$ cat src/rtl/seq_pattern_detector_if.sv
// Serial-bit detector bus: sampled input side plus match pulse, count and fill status.
// Pure wiring; no timing or flow control of its own.
interface seq_pattern_detector_if #(
    parameter int CNT_W = 8
);
    logic             en;
    logic             A;
    logic             clr_count;
    logic             Y;
    logic [CNT_W-1:0] match_count;
    logic [3:0]       fill;

    modport master (
        output en, A, clr_count,
        input  Y, match_count, fill
    );

    modport slave (
        input  en, A, clr_count,
        output Y, match_count, fill
    );
endinterface

$ cat src/rtl/seq_pattern_detector.sv
// Serial pattern detector with optional overlap and a saturating match counter.
// Y pulses on the same edge that samples the completing bit; en=0 freezes state (no backpressure).
module seq_pattern_detector #(
    parameter int                 PAT_LEN = 2,
    parameter logic [PAT_LEN-1:0] PATTERN = 2'b01,
    parameter bit                 OVERLAP = 1'b1,
    parameter int                 CNT_W   = 8
) (
    input  logic                    clk,
    input  logic                    rst,
    seq_pattern_detector_if.slave   bus
);
    localparam logic [3:0] FILL_FULL = 4'(PAT_LEN);

    logic [PAT_LEN-1:0] hist_q, hist_d;
    logic [3:0]         fill_q, fill_d;
    logic               y_q, y_d;
    logic [CNT_W-1:0]   cnt_q, cnt_d;

    logic [PAT_LEN-1:0] hist_shift;
    logic [3:0]         fill_inc;
    logic               match;

    always_comb begin
        hist_shift = {hist_q[PAT_LEN-2:0], bus.A};
        fill_inc   = (fill_q >= FILL_FULL) ? FILL_FULL : fill_q + 4'd1;
        match      = bus.en && (fill_inc == FILL_FULL) && (hist_shift == PATTERN);

        hist_d = hist_q;
        fill_d = fill_q;
        if (bus.en) begin
            hist_d = hist_shift;
            // Non-overlapping mode forgets the history by emptying fill.
            fill_d = (match && !OVERLAP) ? 4'd0 : fill_inc;
        end

        y_d = match;

        cnt_d = cnt_q;
        if (bus.clr_count) begin
            cnt_d = '0;
        end else if (match && (cnt_q != {CNT_W{1'b1}})) begin
            cnt_d = cnt_q + 1'b1;
        end
    end

    always_ff @(posedge clk or negedge rst) begin
        if (!rst) begin
            hist_q <= '0;
            fill_q <= '0;
            y_q    <= 1'b0;
            cnt_q  <= '0;
        end else begin
            hist_q <= hist_d;
            fill_q <= fill_d;
            y_q    <= y_d;
            cnt_q  <= cnt_d;
        end
    end

    assign bus.Y           = y_q;
    assign bus.match_count = cnt_q;
    assign bus.fill        = fill_q;
endmodule

$ cat src/flat_wrapper.sv
// flat-port wrapper written by rule: the top's interface ports become plain ports
module seq_pattern_detector_flat 
#(
    parameter int                 PAT_LEN = 2,
    parameter logic [PAT_LEN-1:0] PATTERN = 2'b01,
    parameter bit                 OVERLAP = 1'b1,
    parameter int                 CNT_W   = 8
)
  (clk, rst, bus_en, bus_A, bus_clr_count, bus_Y, bus_match_count, bus_fill);
  seq_pattern_detector_if #(.CNT_W(CNT_W)) bus_i ();
  input  logic clk;
  input  logic rst;
  input wire logic [$bits(bus_i.en)-1:0] bus_en;
  input wire logic [$bits(bus_i.A)-1:0] bus_A;
  input wire logic [$bits(bus_i.clr_count)-1:0] bus_clr_count;
  output wire logic [$bits(bus_i.Y)-1:0] bus_Y;
  output wire logic [$bits(bus_i.match_count)-1:0] bus_match_count;
  output wire logic [$bits(bus_i.fill)-1:0] bus_fill;
  assign bus_i.en = bus_en;
  assign bus_i.A = bus_A;
  assign bus_i.clr_count = bus_clr_count;
  assign bus_Y = bus_i.Y;
  assign bus_match_count = bus_i.match_count;
  assign bus_fill = bus_i.fill;
  seq_pattern_detector #(.PAT_LEN(PAT_LEN), .PATTERN(PATTERN), .OVERLAP(OVERLAP), .CNT_W(CNT_W)) u_core (.clk(clk), .rst(rst), .bus(bus_i));
endmodule
$ cat config.mk
export PLATFORM = ihp-sg13g2
export DESIGN_NAME = seq_pattern_detector_flat
export DESIGN_NICKNAME = d
export VERILOG_FILES = /design/src/rtl/seq_pattern_detector_if.sv /design/src/rtl/seq_pattern_detector.sv /design/src/flat_wrapper.sv
export SDC_FILE = /design/constraint.sdc
export NUM_CORES = 1
export LEC_CHECK = 0
export BUFFER_PORTS_ARGS = -buffer_cell sg13g2_buf_1
export CORE_AREA = 18 18 81 84
export DETAILED_ROUTE_END_ITERATION = 8
export DIE_AREA = 0 0 99 102
export GPL_ROUTABILITY_DRIVEN = 1
export PLACE_DENSITY = 0.55
export SYNTH_ARGS = -nofsm -noshare
export SYNTH_HDL_FRONTEND = slang
export SYNTH_SLANG_ARGS = --single-unit
$ cat constraint.sdc
create_clock -name clk -period 1.2 [get_ports clk]
set_input_delay 0.18 -clock clk [delete_from_list [all_inputs] [get_ports clk]]
set_output_delay 0.18 -clock clk [all_outputs]
set_load 0.02 [all_outputs]
Word-level counts from Yosys, hierarchy flattened:

Index checks and enable logic that the tools add are counted.

* $add $sub $neg: 2
* order comparisons: 1
* equal/unequal tests: 3
* mux-type cells: 3
* reduce and logical (&&, ||, !) cells: 4

Operators with widths (number)
* 8-bit 2-to-1 mux: 2
* 8-bit by 1-bit adder with 8-bit output, second input constant: 1
* 8-bit != test, second input constant: 1
* 4-bit by 1-bit adder with 4-bit output, second input constant: 1
* 4-bit by 2-bit == test with 1-bit output, second input constant: 1
* 4-bit by 2-bit greater-or-equal comparator with 1-bit output, second input constant: 1
* 4-bit 2-to-1 mux: 1
* 1-bit logical AND: 3
* 2-bit by 1-bit == test with 1-bit output, second input constant: 1
* 2-bit nonzero test: 1

* register bits: 14
* bits of input ports: 5
* output and inout port bits: 13
* word-level logic and storage cells: 17

Longest topological paths before layout:

Gate-level depths: netlist of the first run.

* depth in word-level cells: 8
* mapped depth: 5
* mapped depth without buffers: 4

Worst setup path before layout of the first run:

Ideal clock, no wire load.

* path kind: reg-to-reg
* start point: register u_core.cnt_q[6] (netlist: u_core.bus.match_count[6])
* end point: register u_core.cnt_q[5] (netlist: u_core.bus.match_count[5])
* setup time: 118 ps
* arrival time: 898 ps
* required time: 1082 ps
* path slack: 184 ps
* cell stages (with the launch flop): 6
* path buffers: 1
* period minus slack after synthesis: 1016 ps
* cells stage by stage: dfrbpq_1 -> and4_2 -> a221oi_1 -> buf_2 -> nand4_1 -> mux2_1

* word-level cells in the longest chain between the ends: 3

Ends and longest elaborated chain
* start: declaration: line seq_pattern_detector.sv:18 `logic [CNT_W-1:0] cnt_q, cnt_d;`
* start signal: assignment: line seq_pattern_detector.sv:57 `cnt_q <= cnt_d;`
* 8-bit != test: line seq_pattern_detector.sv:42 `end else if (match && (cnt_q != {CNT_W{1'b1}})) begin`
* 1-bit logical AND: line seq_pattern_detector.sv:42
* 2-bit nonzero test (no source line)

No other way between the ends.
A chain may end at the register's enable or synchronous reset.

Final worst setup path of the first run:

* start point: register u_core.cnt_q[2] (netlist: u_core.bus.match_count[2])
* end point: register u_core.cnt_q[3] (netlist: u_core.bus.match_count[3])

* word-level cells in the longest chain between the ends: 3
* elaborated cells between the ends (all ways): 6
* classes of those cells: 1 x add/sub; 1 x eq/ne; 2 x mux; 2 x reduce/logical

Ends and longest elaborated chain (line)
* 8-bit by 1-bit adder with 8-bit output / 8-bit != test (equally long branches): seq_pattern_detector.sv:43, seq_pattern_detector.sv:42
* 8-bit 2-to-1 mux / 1-bit logical AND (equally long branches): seq_pattern_detector.sv:42
* 8-bit 2-to-1 mux / 2-bit nonzero test (equally long branches)

Several ways; a longest one is shown, not always the timed one. The select of a mux whose other input is x is not followed.

==> metrics.csv, run 1 <==
metric,value,unit
drt_iter0_markers,39,
cts.clk_slew.worst_paths,70,ps
r2r-end,u_core.bus.match_count[3],
p_per_area,624,nW/um^2
vias,464,
fin_cells,81,
drc_errors,0,
grt_pass1_vias,517,
core,4010,sq um
yosys.area.top_type_share,54.6,%
utilization,30.4,%
power_frac_seq,75.0,%
yosys_warnings,1,
synth_area,1080,sq um
dieWidth,99,um
fmax,937,MHz
via_per_inst,5.73,
htreeDepth,1,
rrSetupSlack,130,ps
setup_tns,0,ps
yosys_most_used_dff,dfrbpq_1,
grt_pass1_wl,3.29,mm
cts_setup_buffers,0,
critPathLaunchType,flip-flop,
portBuffers,15,
r2r-start,u_core.bus.match_count[2],
final_antenna_net_count,0,
antenna_found_initial,0,
cp_max_fo,7,
first_pass_iters,3,
synth_seq_area_share,54.6,%
crit_end,u_core.bus.match_count[3],
wl_metal3,864,um
post-synth-top-count-cell,dfrbpq_1,
slew_violations,0,
diodes,0,
post_drt_wl_per_cell,23.4,um
dr_wl_metal4,2,um
metal2_length,1.03,mm
gp_congestion,0.451,
cpPeakStageDelay,230,ps
switching_share,17.1,%
placementRows,17,
grt_setup_unrepaired,no,
nWellTaps,0,
worstRegToRegCells,5,
required,1250,ps
holdWs,180,ps
worst_pin_slew,272,ps
setup_viol,0,
start_util,26.8,%
dp.cells,78,
p_switching,0.000130,W
clockPowerShare,16.9,%
synthCells,62,
critPathCaptureType,flip-flop,
slew_headroom,89.2,%
critical_path_class,reg -> reg,
synth_area_leaders,"dfrbpq_1, nor2_1, a21o_1",
dieArea,10100,sq um
drv_cap,0,
ys_seq_elements,12,
fin_skew,7.40,ps
yosys.cell_types.count,23,
io_pins,18,
hold_class,in -> reg,
clock_sinks,12,
cts_buffers,3,
clkLatencyLatePin,170,ps
p_int,0.000631,W
dp_hpwl,1.55,mm
grt-ovfl-total,0,
combPwrFrac,8.1,%
crit_path_start,u_core.bus.match_count[2],
cts-root-buf,buf_2,
wl,1.89,mm
ir_drop,2.89,mV
leakage,177,nW
ctsHoldBuffers,0,
cts_tree,done,
clk_path_buf_depth,2,
drive_gt1_share,7.41,%
fin_crit,1070,ps
cpMaxStageDelayCell,dfrbpq_1,
crit_arrival,1120,ps
grt_use_total,2.99,%
status,completed,
nNetsFinal,88,
syn_area_per_cell,17.4,sq um
synth_common_cells,"dfrbpq_1, nor2_1, inv_1",
hold_violations,0,
min_period_over_period,88.9,%
grt_max_degree,9,
crit_chain,"and4_2, a221oi_1, buf_2, nand3_1, a21oi_1",
synth_top_cell_by_area,dfrbpq_1,
syn_to_final_growth,13.3,%
fanout_violations,0,
die_h,102,um
## registers in the layout, indices dropped and copies added (netlist names)
register and cells:
u_core.hist_q 1, u_core.bus.fill 2, u_core.bus.Y 1, u_core.bus.match_count 8
## logic make-up after synthesis
group / Yosys count / synth area share (%)
simple gates: 26 / 22.4
flops: 12 / 54.6
compound gates: 10 / 10.3
buf+inv: 9 / 5.40
mux: 3 / 5.23
xor+xnor: 1 / 1.35
other cells: 1 / 0.675
## layout by cell type (no fill, tap or decap)
cell type	count
and2_1	3
and4_1	1
nand3_1	4
nor4_1	1
tielo	2
nor2_1	7
xnor2_1	1
a21o_1	4
inv_1	5
and4_2	1
buf_2	4
nor3_1	1
mux2_1	2
nand4_1	2
buf_1	18
nand3b_1	1
dfrbpq_1	12
a221oi_1	1
nor2b_1	3
o21ai_1	1
mux2_2	1
nand2_1	2
a21oi_1	4
## repair_timing
action / CTS / global route
hold endpoints to repair: 0 / 0
setup endpoints to repair: 0 / 2
resized for setup: 0 / 1
## power groups by stage
stage	logic, W	registers (W)	clock network [W]
after floorplan	0.0000287	0.000589	0
after detailed placement	0.0000618	0.000581	0
after CTS	0.0000619	0.000570	0.000133
after global routing	0.0000693	0.000571	0.000152
after global placement	0.0000615	0.000580	0
final	0.0000615	0.000571	0.000128
## metal layers
metal | global-route usage, % | part of all wire (%)
Metal2 | 7.62 | 54
Metal3 | 4.65 | 46
Metal4 | 0 | 0.11
Metal5 | 0 | 0
## worst min-delay path by stage
stage	endpoint	cells past startpoint	start	slack, ps
after global placement	u_core.bus.match_count[7]	2	u_core.bus.match_count[7]	300
after floorplan	u_core.bus.fill[0]	1	bus_en	260
after CTS	u_core.bus.match_count[2]	2	bus_clr_count	180
after detailed placement	u_core.bus.match_count[7]	2	u_core.bus.match_count[7]	300
after global routing	u_core.bus.match_count[3]	2	bus_clr_count	190
final	u_core.bus.match_count[2]	2	bus_clr_count	180
## through the flow
| step | area [sq um] | total power [W] | setup WS, ps |
|---|---|---|---|
| 2_1_floorplan | 1080 | 0.000618 | 184 |
| 3_3_place_gp | 1190 | 0.000642 | 94.4 |
| 3_5_place_dp | 1190 | 0.000643 | 43.8 |
| 4_1_cts | 1220 | 0.000766 | 97.0 |
| 5_1_grt | 1220 | 0.000792 | 31.4 |
| 6_report | 1220 | 0.000761 | 133 |
## worst max-delay path: cells and delay by family, from the launching register on
family                 cells  cell delay (ps)
buffers and inverters      1              170
AO/OA/AOI/OAI              2              320
flip-flops                 1              230
AND/OR/NAND/NOR            2              210
## final cells by class
cell class                      instances  area [sq um]
Clock buffer                            3          27.2
Sequential cell                        12           588
Tie cell                                2          14.5
Timing Repair Buffer                   19           140
Multi-Input combinational cell         40           423
Fill cell                             272          2790
Inverter                                5          27.2
No activity file was read; power rests on OpenSTA's default activity.
==> run 2, diff against run 1 <==
--- a/config.mk
+++ b/config.mk
@@ -5,12 +5,13 @@
 export SDC_FILE = /design/constraint.sdc
 export NUM_CORES = 1
 export LEC_CHECK = 0
-export BUFFER_PORTS_ARGS = -buffer_cell sg13g2_buf_1
 export CORE_AREA = 18 18 81 84
 export DETAILED_ROUTE_END_ITERATION = 8
 export DIE_AREA = 0 0 99 102
+export DONT_BUFFER_PORTS = 1
 export GPL_ROUTABILITY_DRIVEN = 1
-export PLACE_DENSITY = 0.55
+export PLACE_DENSITY = 0.49
+export REMOVE_ABC_BUFFERS = 1
 export SYNTH_ARGS = -nofsm -noshare
 export SYNTH_HDL_FRONTEND = slang
 export SYNTH_SLANG_ARGS = --single-unit
==> run 2 against run 1 <==
  * Final cell count down 8.6%
  * Power shrank 1.7%
  * First-iteration DRC count shrank 36%
  * Hold slack got worse by 120 ps
  * Flip-flop and latch count is the same
  * Critical path type unchanged
  * Critical endpoint is now u_core.bus.match_count[5]
==> metrics.csv, run 2 (synthesized netlist as in run 1, its figures left out) <==
metric,value,unit,change
status,completed,,unchanged
htreeDepth,1,,unchanged
wl,1.89,mm,about the same
dp_hpwl,1.52,mm,was 1.55 mm
cpPeakStageDelay,190,ps,was 230 ps
dp.cells,70,,was 78
grt_setup_unrepaired,no,,unchanged
combPwrFrac,6.9,%,was 8.1%
setup_tns,0,ps,unchanged
hold_class,in -> reg,,unchanged
post_cts_resized,0,,unchanged
ir_drop,2.35,mV,was 2.89 mV
fin_skew,3.28,ps,was 7.40 ps
rrSetupSlack,170,ps,was 130 ps
cp_top_family,simple AND/OR/NAND/NOR gates,,was compound AO/OA/AOI/OAI gates
leakage,179,nW,was 177 nW
cpMaxStageDelayCell,dfrbpq_1,,unchanged
required,1250,ps,about the same
grt_use_total,2.83,%,was 2.99%
dieArea,10100,sq um,unchanged
post_drt_wl_per_cell,25.5,um,was 23.4 um
min_period_over_period,86.2,%,was 88.9%
slew_headroom,89.6,%,was 89.2%
ctsHoldBuffers,0,,unchanged
start_util,26.8,%,unchanged
core,4010,sq um,unchanged
p_switching,0.000121,W,was 0.000130 W
cts_buffers,3,,unchanged
drive_gt1_share,6.76,%,was 7.41%
drt_iter0_markers,25,,was 39
vias,436,,was 464
cts_tree,done,,unchanged
first_pass_iters,3,,unchanged
slew_violations,0,,unchanged
largest_reg_flops,8,,unchanged
via_per_inst,5.89,,was 5.73
drc_errors,0,,unchanged
gp_congestion,0.454,,was 0.451
power_frac_seq,75.8,%,was 75.0%
crit_arrival,1090,ps,was 1120 ps
crit_chain,"nand3b_1, a221oi_1, buf_1, nand4_1, mux2_1",,"was and4_2, a221oi_1, buf_2, nand3_1, a21oi_1"
final_cell_mix,"buf_1, dfrbpq_1, nor2_1",,unchanged
fmax,966,MHz,was 937 MHz
clk_path_buf_depth,2,,unchanged
antenna_found_initial,0,,unchanged
fanout_violations,0,,unchanged
critPathCaptureType,flip-flop,,unchanged
path_buf_inv,1,,unchanged
dieWidth,99,um,unchanged
grt_pass1_vias,457,,was 517
finish.instance_area,1170,sq um,was 1220 sq um
nNetsFinal,81,,was 88
cp_max_fo,3,,was 7
grt_max_degree,13,,was 9
p_per_area,641,nW/um^2,was 624 nW/um^2
fin_cells,74,,was 81
cts.clk_slew.worst_paths,70,ps,about the same
portBuffers,0,,was 15
final_antenna_net_count,0,,unchanged
fin_crit,1030,ps,was 1070 ps
critPathLaunchType,flip-flop,,unchanged
hold_violations,0,,unchanged
critical_path_class,reg -> reg,,unchanged
p_int,0.000627,W,was 0.000631 W
clkLatencyLatePin,170,ps,about the same
diodes,0,,unchanged
switching_share,16.1,%,was 17.1%
die_h,102,um,unchanged
place_area,1130,sq um,was 1190 sq um
dp_slack,145,ps,was 43.8 ps
grt_pass1_wl,3.01,mm,was 3.29 mm
cts-root-buf,buf_2,,unchanged
placementRows,17,,unchanged
io_pins,18,,unchanged
setup_viol,0,,unchanged
setup_ws,165,ps,was 133 ps
nFillCells,283,,was 272
nWellTaps,0,,unchanged
drv_cap,0,,unchanged
clock_sinks,12,,unchanged
syn_to_final_growth,8.43,%,was 13.3%
grt-ovfl-total,0,,unchanged
clockPowerShare,17.3,%,was 16.9%
worst_pin_slew,261,ps,was 272 ps
==> run 2: worst paths after layout <==
path | startpoint | endpoint | depth (start not counted)
hold reg to reg | u_core.bus.fill[0] | u_core.bus.fill[0] | 2
setup / recovery | u_core.hist_q[0] | u_core.bus.match_count[5] | 5
hold / removal | bus_clr_count | u_core.bus.match_count[0] | 1
setup reg to reg | u_core.hist_q[0] | u_core.bus.match_count[5] | 5
min in group asynchronous | rst | u_core.hist_q[0] | 0
max in group asynchronous | rst | u_core.bus.match_count[5] | 0
==> run 2: power by group through the flow <==
stage               clock (W)  combinational (W)  sequential [W]
floorplan                   0          0.0000239        0.000589
global placement            0          0.0000508        0.000578
detailed placement          0          0.0000511        0.000578
CTS                  0.000134          0.0000518        0.000567
global route         0.000146          0.0000573        0.000567
finish               0.000129          0.0000517        0.000567
==> run 2: repair_timing <==
item,CTS,global route
setup endpoints to repair,0,1
setup buffers,0,1
hold endpoints to repair,0,0
==> run 2: final cells by class <==
cell class	instances	area [sq um]	area share, %
tie cells	2	14.5	1.24
multi-input cells	40	423	36.2
clock buffers	3	27.2	2.33
repair buffers	12	87.1	7.47
inverters	5	27.2	2.33
flip-flops and latches	12	588	50.4
==> run 2: through the flow <==
stage	hold WS [ps]	util (%)	total power, W
floorplan	233	-	0.000613
global placement	240	28.2	0.000628
detailed placement	241	28.2	0.000629
CTS	57.2	28.9	0.000753
global route	49.8	29.1	0.000770
finish	61.0	29.1	0.000748
==> run 2: routing by layer <==
layer | global-route usage [%] | wire, um | vias to the layer above
Metal4 | 0 | 15 | 0
Metal1 | - | - | 244
Metal3 | 4.42 | 845 | 3
Metal5 | 0 | 0 | -
Metal2 | 7.15 | 1030 | 189
